### src/rtl/aes_pkg.sv
// Shared AES definitions: block type, round count and the CTR scheduler state encoding.
package aes_pkg;

   typedef logic [127:0] block_t;

   localparam int unsigned AES256_ROUNDS = 14;

   typedef enum logic [2:0] {
      ST_IDLE  = 3'd0,
      ST_ARMED = 3'd1,
      ST_ISSUE = 3'd2,
      ST_WAIT  = 3'd3,
      ST_EMIT  = 3'd4
   } ctr_sched_state_e;

endpackage

### src/rtl/aes_ctr_sched_if.sv
// Data-side valid/ready streams of the CTR scheduler: din into the scheduler, dout out of it.
interface aes_ctr_sched_if;
   import aes_pkg::*;

   logic   din_valid;
   logic   din_ready;
   block_t din;
   logic   dout_valid;
   logic   dout_ready;
   block_t dout;

   modport slave (
      input  din_valid, din, dout_ready,
      output din_ready, dout_valid, dout
   );

   modport master (
      output din_valid, din, dout_ready,
      input  din_ready, dout_valid, dout
   );

endinterface

### src/rtl/aes_ctr_inc.sv
// Increments the low counter field; carry_o flags the all-ones to zero wrap.
module aes_ctr_inc #(
   parameter int unsigned CTR_W = 32
) (
   input  logic [CTR_W-1:0] ctr_i,
   output logic [CTR_W-1:0] ctr_o,
   output logic             carry_o
);

   always_comb begin
      {carry_o, ctr_o} = {1'b0, ctr_i} + {{CTR_W{1'b0}}, 1'b1};
   end

endmodule

### src/rtl/aes_ctr_sched.sv
// AES-256 CTR sequencer: owns the counter block, drives the block core, XORs keystream
// with input data and holds the result in a one-entry output buffer.
module aes_ctr_sched
   import aes_pkg::*;
#(
   parameter int unsigned CTR_W    = 32,
   parameter int unsigned WDOG_CYC = 64
) (
   input  logic            clk,
   input  logic            rst,
   input  logic            key_ready,
   input  logic            iv_load,
   input  block_t          iv,
   aes_ctr_sched_if.slave  bus,
   output logic            core_start,
   output block_t          core_block,
   input  logic            core_done,
   input  block_t          core_ks,
   output logic            busy,
   output logic            ctr_wrap,
   output logic            err_tmo
);

   localparam int unsigned WDOG_W = $clog2(WDOG_CYC);

   ctr_sched_state_e  state_q, state_d;
   block_t            ctr_q, ctr_d;
   block_t            data_q, data_d;
   block_t            ks_q, ks_d;
   block_t            out_q, out_d;
   logic              out_vld_q, out_vld_d;
   logic [WDOG_W-1:0] wdog_q, wdog_d;
   logic              wrap_q, wrap_d;
   logic              tmo_q, tmo_d;
   logic [CTR_W-1:0]  ctr_lo_inc;
   logic              ctr_carry;
   logic              out_full;

   aes_ctr_inc #(.CTR_W(CTR_W)) u_inc (
      .ctr_i   (ctr_q[CTR_W-1:0]),
      .ctr_o   (ctr_lo_inc),
      .carry_o (ctr_carry)
   );

   always_ff @(posedge clk) begin
      if (rst) begin
         state_q   <= ST_IDLE;
         ctr_q     <= '0;
         data_q    <= '0;
         ks_q      <= '0;
         out_q     <= '0;
         out_vld_q <= 1'b0;
         wdog_q    <= '0;
         wrap_q    <= 1'b0;
         tmo_q     <= 1'b0;
      end else begin
         state_q   <= state_d;
         ctr_q     <= ctr_d;
         data_q    <= data_d;
         ks_q      <= ks_d;
         out_q     <= out_d;
         out_vld_q <= out_vld_d;
         wdog_q    <= wdog_d;
         wrap_q    <= wrap_d;
         tmo_q     <= tmo_d;
      end
   end

   always_comb begin
      state_d       = state_q;
      ctr_d         = ctr_q;
      data_d        = data_q;
      ks_d          = ks_q;
      out_d         = out_q;
      out_vld_d     = out_vld_q;
      wdog_d        = wdog_q;
      wrap_d        = wrap_q;
      tmo_d         = tmo_q;
      core_start    = 1'b0;
      bus.din_ready = 1'b0;
      out_full      = out_vld_q & ~bus.dout_ready;

      // A block leaving this cycle frees the buffer, so EMIT never overwrites live data.
      if (bus.dout_ready) out_vld_d = 1'b0;

      unique case (state_q)
         ST_IDLE: begin
            if (iv_load) begin
               ctr_d   = iv;
               state_d = ST_ARMED;
            end
         end
         ST_ARMED: begin
            bus.din_ready = key_ready & ~out_full;
            if (bus.din_valid && bus.din_ready) begin
               data_d  = bus.din;
               state_d = ST_ISSUE;
            end
         end
         ST_ISSUE: begin
            core_start = 1'b1;
            wdog_d     = '0;
            state_d    = ST_WAIT;
         end
         ST_WAIT: begin
            wdog_d = wdog_q + WDOG_W'(1);
            if (core_done) begin
               ks_d    = core_ks;
               state_d = ST_EMIT;
            end else if (wdog_q == WDOG_W'(WDOG_CYC - 1)) begin
               tmo_d   = 1'b1;
               state_d = ST_IDLE;
            end
         end
         ST_EMIT: begin
            out_d              = data_q ^ ks_q;
            out_vld_d          = 1'b1;
            ctr_d[CTR_W-1:0]   = ctr_lo_inc;
            if (ctr_carry) wrap_d = 1'b1;
            state_d            = ST_ARMED;
         end
         default: state_d = ST_IDLE;
      endcase
   end

   assign core_block     = ctr_q;
   assign bus.dout_valid = out_vld_q;
   assign bus.dout       = out_q;
   assign busy           = (state_q != ST_IDLE);
   assign ctr_wrap       = wrap_q;
   assign err_tmo        = tmo_q;

endmodule

### src/flat_wrapper.sv
// flat-port wrapper written by rule: the top's interface ports become plain ports
module aes_ctr_sched_flat import aes_pkg::*;
#(
   parameter int unsigned CTR_W    = 32,
   parameter int unsigned WDOG_CYC = 64
)
  (clk, rst, key_ready, iv_load, iv, core_start, core_block, core_done, core_ks, busy, ctr_wrap, err_tmo, bus_din_valid, bus_din, bus_dout_ready, bus_din_ready, bus_dout_valid, bus_dout);
  aes_ctr_sched_if bus_i ();
  input  logic clk;
  input  logic rst;
  input  logic key_ready;
  input  logic iv_load;
  input  block_t iv;
  output logic core_start;
  output block_t core_block;
  input  logic core_done;
  input  block_t core_ks;
  output logic busy;
  output logic ctr_wrap;
  output logic err_tmo;
  input wire logic [$bits(bus_i.din_valid)-1:0] bus_din_valid;
  input wire logic [$bits(bus_i.din)-1:0] bus_din;
  input wire logic [$bits(bus_i.dout_ready)-1:0] bus_dout_ready;
  output wire logic [$bits(bus_i.din_ready)-1:0] bus_din_ready;
  output wire logic [$bits(bus_i.dout_valid)-1:0] bus_dout_valid;
  output wire logic [$bits(bus_i.dout)-1:0] bus_dout;
  assign bus_i.din_valid = bus_din_valid;
  assign bus_i.din = bus_din;
  assign bus_i.dout_ready = bus_dout_ready;
  assign bus_din_ready = bus_i.din_ready;
  assign bus_dout_valid = bus_i.dout_valid;
  assign bus_dout = bus_i.dout;
  aes_ctr_sched #(.CTR_W(CTR_W), .WDOG_CYC(WDOG_CYC)) u_core (.clk(clk), .rst(rst), .key_ready(key_ready), .iv_load(iv_load), .iv(iv), .bus(bus_i), .core_start(core_start), .core_block(core_block), .core_done(core_done), .core_ks(core_ks), .busy(busy), .ctr_wrap(ctr_wrap), .err_tmo(err_tmo));
endmodule
### config.mk
export PLATFORM = asap7
export DESIGN_NAME = aes_ctr_sched_flat
export DESIGN_NICKNAME = d
export VERILOG_FILES = /design/src/rtl/aes_pkg.sv /design/src/rtl/aes_ctr_sched_if.sv /design/src/rtl/aes_ctr_inc.sv /design/src/rtl/aes_ctr_sched.sv /design/src/flat_wrapper.sv
export SDC_FILE = /design/constraint.sdc
export NUM_CORES = 1
export LEC_CHECK = 0
export BUFFER_PORTS_ARGS = -buffer_cell BUFx2_ASAP7_75t_R
export CORE_MARGIN = 1
export CORE_UTILIZATION = 54
export CORNER = TC
export CTS_BUF_LIST = BUFx16f_ASAP7_75t_R
export DETAILED_ROUTE_END_ITERATION = 16
export PLACE_DENSITY_LB_ADDON = 0.25
export SLEW_MARGIN = 0
export SYNTH_ARGS = -nofsm -noshare
export SYNTH_HDL_FRONTEND = slang
export SYNTH_SLANG_ARGS = --single-unit
export TNS_END_PERCENT = 5
### constraint.sdc
# times in ps, capacitances in fF
create_clock -name clk -period 440 [get_ports clk]
set_clock_uncertainty 20 [all_clocks]
set_input_delay 22 -clock clk [delete_from_list [all_inputs] [get_ports clk]]
set_output_delay 22 -clock clk [all_outputs]
set_load 5 [all_outputs]
## After elaboration in Yosys (flattened, before gate mapping)

Cells that the tools add are included.

- Bits of input ports: 391
- Output and inout bits: 262
- Logic and storage cells: 51
- Bits in registers: 524

- Reductions and logical operators: 13
- Bitwise operators: 6
- Add/sub/neg operators: 2
- Equal/unequal tests: 8
- Mux-type cells: 12

Operators with widths:

| operator | count |
|---|---|
| XOR 128 bit | 1 |
| case mux 32 bit (2 select lines) | 1 |
| adder 32 x 1 -> 33 bit (second input constant) | 1 |
| two-way mux 32 bit | 1 |
| case mux 3 bit (5 select lines) | 1 |
| two-way mux 3 bit | 4 |
| case mux 6 bit (2 select lines) | 1 |
| AND reduction 2 bit | 5 |
| adder 6 x 1 -> 6 bit (second input constant) | 1 |
| equality test 3 x 2 -> 1 bit (second input constant) | 2 |
| equality test 6 bit (second input constant) | 1 |
| AND reduction 3 bit | 2 |
| nonzero test 2 bit | 3 |
| two-way mux 1 bit | 4 |
| equality test 3 x 1 -> 1 bit (second input constant) | 1 |
| equality test 3 bit (second input constant) | 1 |
| zero test 3 bit | 1 |
| != test 3 x 2 -> 1 bit (second input constant) | 1 |
| inverter 1 bit | 3 |
| nonzero test 3 bit | 1 |
| bitwise AND 1 bit | 2 |
| != test 2 x 1 -> 1 bit (second input constant) | 1 |
| != test 2 bit (second input constant) | 1 |
| logical AND 1 bit | 1 |

## Logic depth before layout (Yosys ltp)

Gate-level depths: netlist of the first run.

- Depth in word-level cells: 7
- Mapped depth: 9

## By module

A second synthesis of the first run with hierarchy kept.

- Cells, all modules: 2343
- Area total of the unflattened synthesis: 329.668 sq um

By module, submodules not included:

| module | times used | area an instance (sq um) | cells each | sequential area each (sq um) |
|---|---|---|---|---|
| aes_ctr_sched | 1 | 319.127 | 2262 | 152.798 |
| aes_ctr_inc | 1 | 10.541 | 81 | 0.000 |

## Worst setup path before layout of the first run

No wires, ideal clock.

- Path type: flip-flop to flip-flop
- From: reg u_core.state_q[2]
- To: reg u_core.ks_q[118]
- Data required time: 399.9 ps
- Cell stages (with the launch flop): 10
- Slack: 108.3 ps
- Data arrival time: 291.6 ps
- Cell sequence: DFFHQNx1 > BUFx2 > INVx1 > OR3x1 > OR2x2 > BUFx2 > BUFx2 > BUFx2 > NAND2x1 > OA211x2

- Longest elaborated chain between the ends: 2

RTL lines:

| item | line | text |
|---|---|---|
| start: declaration | aes_ctr_sched.sv:26 | `ctr_sched_state_e state_q, state_d;` |
| start signal: assignment | aes_ctr_sched.sv:57 | `state_q <= state_d;` |
| equality test 3 x 2 -> 1 bit | aes_ctr_sched.sv:86 | `unique case (state_q)` |
| AND reduction 2 bit (no line) | -- |  |
| end signal: assignment | aes_ctr_sched.sv:60 | `ks_q <= ks_d;` |
| end: declaration | aes_ctr_sched.sv:29 | `block_t ks_q, ks_d;` |

Every way passes these cells.
A chain may end at the register's enable or synchronous reset.

## Worst setup path after layout of the first run

- From: reg u_core.state_q[0]
- To: reg u_core.data_q[126]

- Longest elaborated chain between the ends: 2

RTL lines:

| item | line | text |
|---|---|---|
| equality test 3 x 1 -> 1 bit | aes_ctr_sched.sv:86 |  |
| AND reduction 2 bit (no line) | -- |  |
| end signal: assignment | aes_ctr_sched.sv:59 | `data_q <= data_d;` |
| end: declaration | aes_ctr_sched.sv:28 | `block_t data_q, data_d;` |

Every way passes these cells.

==> flow_summary.toml, run 1 <==
[run_status]
status = "complete, but fails checks"
violations = "setup timing"

[floorplan]
start_util = 0.544
dieWidth_um = 26.4
core_area_um2 = 593
num_rows = 90
die-height_um = 26.4
num_io_pins = 653
die-area_um2 = 699

[routing]
drt-m2-wl_um = 3110
routed_via_density = 7.31
route.m4.wl_um = 1430
routed_wl_um = 10200
wl_m3_um = 5190
wl_per_cell_um = 2.47
drt_first_pass_iters = 4
vias = 30400
ant_nets = 0
first_iter_violations = 738
drc = 0

[timing]
period_minus_slack_ps = 449
finalHoldViolations = 0
grt_setup_unrepaired = "no"
timing.final.crit_share = 1.02
slew_violations = 0
setup_viol = 3
max_freq_mhz = 2230
layout_setup_ws_ps = -9.20
timing.slew.headroom = 0.0542
tightest_slew_ps = 303
fin_setup_tns_ps = -14.5

[worst_hold_path]
min_from = "bus_din[81]"
min_path_cells = 5
hp-class = "input port to flop"
min_delay_worst_endpoint = "u_core.data_q[81]"

[critical_path]
crit_type = "flop to flop"
arrival_ps = 493
r2r_setup_slack_ps = -9
reg2reg_depth = 7
r2r-end = "u_core.data_q[126]"
reg2reg_from = "u_core.state_q[0]"
cp_data_required_time_ps = 483
crit_path_max_fanout = 104
cp-start-kind = "flop"
cp-end-kind = "flop"

[global_route]
grtUsageTotal = 0.146
overflow = 0
grt_pass1_wl_um = 13400
grt_max_degree = 124
grt_pass1_vias = 25300

[synth]
synth.largest_area_cell = "DFFHQNx1"
post_synth.cell_area_avg_um2 = 0.139
ys_top_cells_by_area = "DFFHQNx1 47%, OA211x2 18%, NAND2x1 7.3%"
synth_fa_ha_area_frac = 0
syn_area_um2 = 323
yosysWarningCount = 1
synth_compound_area_frac = 0.213
syn_inst = 2322
synth_comb_area_leader = "compound AO/OA/AOI/OAI gates"
synth_xor_area_frac = 0.0662
ys_ff_latch = 524
syn-num-nets = 2713
yosys.area_share.simple = 0.164
seq_area_frac_synth = 0.474
synth.distinct_cells = 33
yosysTopAreaCellShare = 0.474

[pwr]
ir_drop_mv = 3.54
leakagePower_nw = 461
p_per_area_nw_per_um2 = 7230

[clock_network]
clkLatencyLatePin_ps = 84
cts.sinks = 524
clk_pin_slew_worst_paths_ps = 22
htreeDepth = 1
cts-root-buf = "BUFx16f"
cts_buffer_depth = 3
cts_setup_buffers = 0
cts_buffers = 29
cts_tree = "built"

[cells_and_area]
antennaDiodeCount = 0
design_area_um2 = 457
num-nets-final = 4347
layout-drive-gt1-share = 0.656
area_growth_pct = 41.8

[place]
numPortBuffers = 652
dpl-instance-area_um2 = 366
routabilityCongestion = 0.585
dp_hpwl_um = 5660

[job]
drv_cap = 0
## synth_stat cells
cell type	instances
OR4x2	1
AND4x1	3
AND2x2	5
AND3x1	6
AO21x1	28
INVx1	281
OA21x2	22
DFFHQNx1	524
OR5x1	8
OR4x1	21
AO22x1	1
XNOR2x2	4
AOI22x1	2
OAI21x1	7
OR3x1	163
OR2x2	104
AO221x1	6
BUFx3	1
NAND3x1	2
XNOR2x1	1
BUFx4f	1
XOR2x2	128
AOI221x1	3
AO32x1	4
OAI22x1	6
NOR2x1	6
BUFx2	198
AOI21x1	12
OA211x2	499
AND5x1	2
NAND2x1	269
AOI211x1	1
NOR3x1	3
## flip-flops by register name, summed over array words and instances (netlist names)
signal,cells
u_core.core_block,128
u_core.bus.dout_valid,1
u_core.ctr_wrap,1
u_core.bus.dout,128
u_core.err_tmo,1
u_core.state_q,3
u_core.ks_q,128
u_core.wdog_q,6
u_core.data_q,128
## area by class of cell
| cell class | instances | area [um2] |
|---|---|---|
| inverters | 281 | 12.3 |
| clock buffers | 29 | 9.30 |
| flip-flops and latches | 524 | 153 |
| repair buffers | 1803 | 133 |
| multi-input cells | 1317 | 143 |
| clock inverters | 18 | 1.30 |
| fillers | 2095 | 136 |
| well taps | 180 | 5.25 |
## timing repair
item / CTS / global route
hold buffers: 610 / 497
endpoints found under the hold margin: 395 / 242
resized for setup: 0 / 0
## layout by cell type, fill, tap and decap left out, types with 2 or more instances in the layout
cell type / count
BUFx2: 1759
DFFHQNx1: 523
OA211x2: 499
INVx1: 288
NAND2x1: 269
OR3x1: 163
XOR2x2: 128
OR2x2: 104
BUFx16f: 29
AO21x1: 28
BUFx3: 28
OA21x2: 22
OR4x1: 21
AOI21x1: 12
BUFx6f: 12
OR5x1: 8
INVx2: 7
OAI21x1: 7
AND3x1: 6
NOR2x1: 6
OAI22x1: 6
AO221x1: 6
AND2x2: 5
AO32x1: 4
XNOR2x2: 4
AND4x1: 3
NOR3x1: 3
AOI221x1: 3
BUFx10: 3
NAND3x1: 2
AND5x1: 2
AOI22x1: 2
INVx3: 2
## metal layers
| metal | global-route usage | up-vias | part of all wire |
|---|---|---|---|
| M1 | - | 11100 | - |
| M2 | 0.315 | 15900 | 0.30 |
| M3 | 0.299 | 2839 | 0.51 |
| M4 | 0.0563 | 481 | 0.14 |
| M5 | 0.0456 | 2 | 0.050 |
| M6 | 0 | 0 | 0 |
| M7 | 0 | - | 0 |
## stage by stage
step / hold slack (ps) / setup WS (ps) / power [W] / std cells / util
floorplan: 10.6 / 108 / 0.00205 / 2322 / -
CTS: -49.8 / 46.3 / 0.00320 / 3655 / 0.710
global route: -3.56 / 11.9 / 0.00336 / 4152 / 0.771
detailed placement: 30.1 / 86.8 / 0.00220 / 2998 / 0.617
finish: 0.184 / -9.20 / 0.00331 / 4152 / 0.771
global placement: 29.9 / 86.4 / 0.00219 / 2998 / 0.617
## worst max-delay path by stage
stage,start,endpoint,cells after the start
2_1_floorplan,u_core.state_q[2],u_core.ks_q[118],9
6_report,u_core.state_q[0],u_core.data_q[126],7
4_1_cts,u_core.state_q[2],core_start,3
5_1_grt,u_core.state_q[0],u_core.data_q[116],7
3_3_place_gp,u_core.state_q[0],u_core.data_q[122],6
3_5_place_dp,u_core.state_q[0],u_core.data_q[12],7
## where the power goes
| part | leakage (nW) | switching [W] | internal, W |
|---|---|---|---|
| Combinational | 329 | 0.000365 | 0.000384 |
| Sequential | 116 | 0.0000536 | 0.00154 |
| Clock | 15.9 | 0.000500 | 0.000466 |
## critical path, cell delays in order (launching register included)
cell	delay (ps)
DFFHQNx1	76
INVx1	37
AND3x1	39
NAND2x1	22
BUFx24	34
NAND2x1	52
OA211x2	36
BUFx2	21
## kinds of logic after synthesis
logic type      count (synthesis)
xor+xnor                      133
buf+inv                       481
compound gates                591
flops                         524
simple gates                  593
Power figures use the tool's default switching activity.
==> run 2: changes to the inputs <==
Settings changed: SYNTH_HIERARCHICAL set to 1, SYNTH_MINIMUM_KEEP_SIZE set to 0.
Clock period 440 ps to 500 ps, I/O delays scaled along.
==> flow_summary.toml, run 2 <==
[timing]
finalHoldViolations = 0
setup_viol = 0
slew_violations = 0
max_freq_mhz = 2190
timing.final.crit_share = 0.915
whs_ps = 3.09
fin_setup_tns_ps = 0
tightest_slew_ps = 305
layout_setup_ws_ps = 42.7
grt_setup_unrepaired = "no"
timing.slew.headroom = 0.0454
period_minus_slack_ps = 457

[cells_and_area]
antennaDiodeCount = 0
area_growth_pct = 41.5
fillers = 2235
layout_common_cells = "1839 x BUFx2, 523 x DFFHQNx1, 517 x OA211x2, 297 x NAND2x1, 269 x INVx1"
num-nets-final = 4437
layout-drive-gt1-share = 0.648
stdcell_count = 4248
design_area_um2 = 466
final_common_cell = "BUFx2"

[routing]
ant_nets = 0
route.m4.wl_um = 1510
routed_wl_um = 10600
drt_first_pass_iters = 4
vias = 31200
drc = 0
drt-m2-wl_um = 3280
wl_m3_um = 5200
routed_via_density = 7.33
wl_per_cell_um = 2.50
first_iter_violations = 1003

[place]
dp_hpwl_um = 5890
routabilityCongestion = 0.596
dp_slack_ps = 119
numPortBuffers = 652
dp.cells = 3010
dpl-instance-area_um2 = 368

[pwr]
p_sw_w = 0.000744
swShare = 0.268
internal-power_w = 0.00203
pwr-share-clk = 0.314
seqPwrFrac = 0.482
ir_drop_mv = 4.74
p_per_area_nw_per_um2 = 5940
comb_power_share = 0.204
leakagePower_nw = 468

[synth]
synth.largest_area_cell = "DFFHQNx1"
syn-num-nets = 2734
yosysMostFrequentCell = "DFFHQNx1"
async_flop_share = 0
syn_area_um2 = 330
syn_inst = 2343
synth.distinct_cells = 30
ys_top_cells_by_count = "524 x DFFHQNx1, 517 x OA211x2, 297 x NAND2x1"
post_synth.cell_area_avg_um2 = 0.141
ys_top_cells_by_area = "DFFHQNx1 46%, OA211x2 18%, NAND2x1 7.9%"
seq_area_frac_synth = 0.463
yosys_most_used_dff = "DFFHQNx1"
yosysTopAreaCellShare = 0.463
yosysWarningCount = 34
ys_ff_latch = 524

[floorplan]
core_area_um2 = 606
die-height_um = 26.7
num_rows = 91
dieWidth_um = 26.7
num_io_pins = 653
start_util = 0.544
die-area_um2 = 713

[clock_network]
cts_buffer_depth = 3
cts_buffers = 28
cts_tree = "built"
cts.sinks = 524
cts-root-buf = "BUFx16f"
clkLatencyLatePin_ps = 88
htreeDepth = 1
cts_setup_buffers = 0
clk_pin_slew_worst_paths_ps = 18

[global_route]
grt_max_degree = 115
overflow = 0
grt_pass1_wl_um = 13600
grt_pass1_vias = 25700
grtUsageTotal = 0.147

[worst_hold_path]
hp-class = "input port to flop"

[critical_path]
cp-end-kind = "flop"
crit_path_max_fanout = 102
arrival_ps = 502
crit_type = "flop to flop"
cp_data_required_time_ps = 545
cp-start-kind = "flop"

[run_status]
status = "finished, final reports clean"

[job]
drv_cap = 0
-- run 2: area by class of cell --
class	instances	area, um2	share of cell area
flip-flops and latches	524	153	0.328
multi-input cells	1343	146	0.313
repair buffers	1882	139	0.299
inverters	267	11.7	0.0252
clock buffers	30	9.62	0.0206
well taps	182	5.31	0.0114
clock inverters	20	1.49	0.00319
-- run 2: routing by layer --
metal | part of all wire | vias to the layer above | GRT usage
M1 | - | 11400 | -
M2 | 0.31 | 16100 | 0.306
M3 | 0.49 | 3061 | 0.293
M4 | 0.14 | 556 | 0.0704
M5 | 0.059 | 4 | 0.0524
M6 | 0.000094 | 0 | 0
M7 | 0 | - | 0
-- run 2: power by group through the flow --
stage / clock network, W / registers, W / logic (W)
after floorplan: 0 / 0.00137 / 0.000290
after global placement: 0 / 0.00138 / 0.000386
after detailed placement: 0 / 0.00138 / 0.000389
after CTS: 0.000862 / 0.00134 / 0.000465
after global routing: 0.000898 / 0.00134 / 0.000578
final: 0.000869 / 0.00134 / 0.000565
-- run 2: critical path: stages, from the launching register on --
cell,delay (ps)
DFFHQNx3,99
INVx2,28
OR4x1,55
BUFx10,38
NAND2x1,46
OA211x2,35
BUFx2,21
-- run 2: worst paths after layout --
kind              depth (start not counted)  slack, ps         startpoint                to
setup / recovery                          6         43  u_core/state_q[2]   u_core/ks_q[72]
hold reg to reg                           2         51     u_core/err_tmo    u_core/err_tmo
hold / removal                            5          3         bus_din[4]  u_core/data_q[4]
setup reg to reg                          6         43  u_core/state_q[2]   u_core/ks_q[72]
-- run 2: logic make-up (layout without fill, tap and decap cells) --
group                  after synthesis  in the layout  synth area share
AO/OA/AOI/OAI                      657            657             0.221
XOR/XNOR                           160            160            0.0780
buffers and inverters              476           2199            0.0934
flip-flops                         524            524             0.463
AND/OR/NAND/NOR                    526            526             0.144
-- run 2: repair_timing --
| action | in CTS | in global routing |
|---|---|---|
| hold buffers | 613 | 574 |
| endpoints found under the hold margin | 392 | 190 |
| gates resized for setup | 0 | 0 |
-- run 2: stage by stage --
step / total power, W / utilization
6_report: 0.00277 / 0.769
5_1_grt: 0.00281 / 0.769
4_1_cts: 0.00266 / 0.699
3_5_place_dp: 0.00177 / 0.607
3_3_place_gp: 0.00176 / 0.607
2_1_floorplan: 0.00166 / -
==> run 3: changes to the inputs <==
Settings changed: SYNTH_HIERARCHICAL 1 to not set, SYNTH_MINIMUM_KEEP_SIZE 0 to not set.
==> flow_summary.toml, run 3 (synthesis gave the netlist of run 1 again) <==
[place]
numPortBuffers = 652
routabilityCongestion = 0.580
dp_hpwl_um = 5560
dp_slack_ps = 93.9

[timing]
setup_viol = 0
layout_setup_ws_ps = 42.5
fin_setup_tns_ps = 0
timing.final.crit_share = 0.915
max_freq_mhz = 2190
whs_ps = -0.475
grt_setup_unrepaired = "no"
tightest_slew_ps = 241
period_minus_slack_ps = 458
slew_violations = 0
timing.slew.headroom = 0.247
finalHoldViolations = 2

[cells_and_area]
regArea_um2 = 153
layout_common_cells = "1690 x BUFx2, 523 x DFFHQNx1, 499 x OA211x2, 284 x INVx1, 269 x NAND2x1"
layout-drive-gt1-share = 0.651
antennaDiodeCount = 0
area_growth_pct = 40.0
fillers = 2248
num-nets-final = 4265
final_common_cell = "BUFx2"
multi_input_area_um2 = 143

[pwr]
ir_drop_mv = 3.47
p_per_area_nw_per_um2 = 6470
internal-power_w = 0.00211
leakagePower_nw = 453
finalPower_w = 0.00292
swShare = 0.278
p_sw_w = 0.000812
seqPwrFrac = 0.478
pwr-share-clk = 0.300
comb_power_share = 0.222

[floorplan]
start_util = 0.544
dieWidth_um = 26.4
core_area_um2 = 593
num_io_pins = 653
die-height_um = 26.4
die-area_um2 = 699
num_rows = 90

[critical_path]
crit_type = "flop to flop"
cp_data_required_time_ps = 552
cp-start-kind = "flop"
arrival_ps = 509
crit_path_max_fanout = 37
cp-end-kind = "flop"

[clock_network]
cts_tree = "built"
postCtsHoldBufs = 608
cts_buffer_depth = 3
cts-root-buf = "BUFx16f"
clkLatencyLatePin_ps = 88
cts_buffers = 28
post_cts_resized = 0
clk_pin_slew_worst_paths_ps = 21
cts.sinks = 524
htreeDepth = 1
cts_setup_buffers = 0

[global_route]
grt_pass1_vias = 25300
grt_max_degree = 130
grtUsageTotal = 0.146
grt_busiest_layer = "M2"
use_m2 = 0.315
overflow = 0
m4_usage = 0.0539
grt_use_m3 = 0.294
grt_pass1_wl_um = 13500

[routing]
wl_m3_um = 4880
route.m4.wl_um = 1410
first_iter_violations = 1002
drt-m2-wl_um = 3020
routed_via_density = 7.19
drc = 0
wl_per_cell_um = 2.42
routed_wl_um = 9860
drt_first_pass_iters = 4
vias = 29300
ant_nets = 0

[worst_hold_path]
hp-class = "input port to flop"

[run_status]
violations = "hold timing"
status = "complete, but fails checks"

[job]
drv_cap = 0
-- run 3: critical path: stages (launching register included) --
cell	delay, ps
DFFHQNx3	91
INVx2	14
BUFx3	52
NAND2x1	127
OR5x1	53
OAI21x1	13
BUFx2	24
AOI221x1	14
BUFx2	25
-- run 3: area by class of cell --
class | instances | area share
clock buffer | 30 | 0.0213
clock inverter | 22 | 0.00326
inverter | 281 | 0.0273
multi-input combinational | 1317 | 0.316
sequential | 524 | 0.338
tap | 180 | 0.0116
timing repair buffer | 1722 | 0.282
-- run 3: metrics by stage --
stage | util | hold WS [ps] | cell area [um2] | std cells
3_5_place_dp | 0.614 | 33.8 | 364 | 2985
2_1_floorplan | - | 13.6 | 323 | 2322
3_3_place_gp | 0.614 | 33.4 | 364 | 2985
4_1_cts | 0.708 | -48.3 | 420 | 3645
5_1_grt | 0.761 | -1.77 | 452 | 4076
6_report | 0.761 | -0.475 | 452 | 4076
-- run 3: path summary, 6_finish.rpt --
check	slack, ps	to	cells past startpoint	from
hold / removal	-0.5	u_core.data_q[94]	5	bus_din[94]
setup / recovery	42	u_core.core_block[21]	8	u_core.state_q[2]
setup reg to reg	42	u_core.core_block[21]	8	u_core.state_q[2]
hold reg to reg	34	u_core.ctr_wrap	1	u_core.ctr_wrap
-- run 3: power groups by stage --
| stage | clock network (W) | logic, W | registers (W) |
|---|---|---|---|
| 6_report | 0.000876 | 0.000649 | 0.00140 |
| 5_1_grt | 0.000906 | 0.000669 | 0.00140 |
| 4_1_cts | 0.000870 | 0.000572 | 0.00140 |
| 3_5_place_dp | 0 | 0.000495 | 0.00144 |
| 3_3_place_gp | 0 | 0.000492 | 0.00144 |
| 2_1_floorplan | 0 | 0.000374 | 0.00143 |
-- run 3: per-layer routing --
layer  up-vias  share of wire
M3        2659           0.49
M2       15200           0.31
M1       11000              -
M5           0          0.056
M6           0              0
M4         484           0.14
M7           -              0
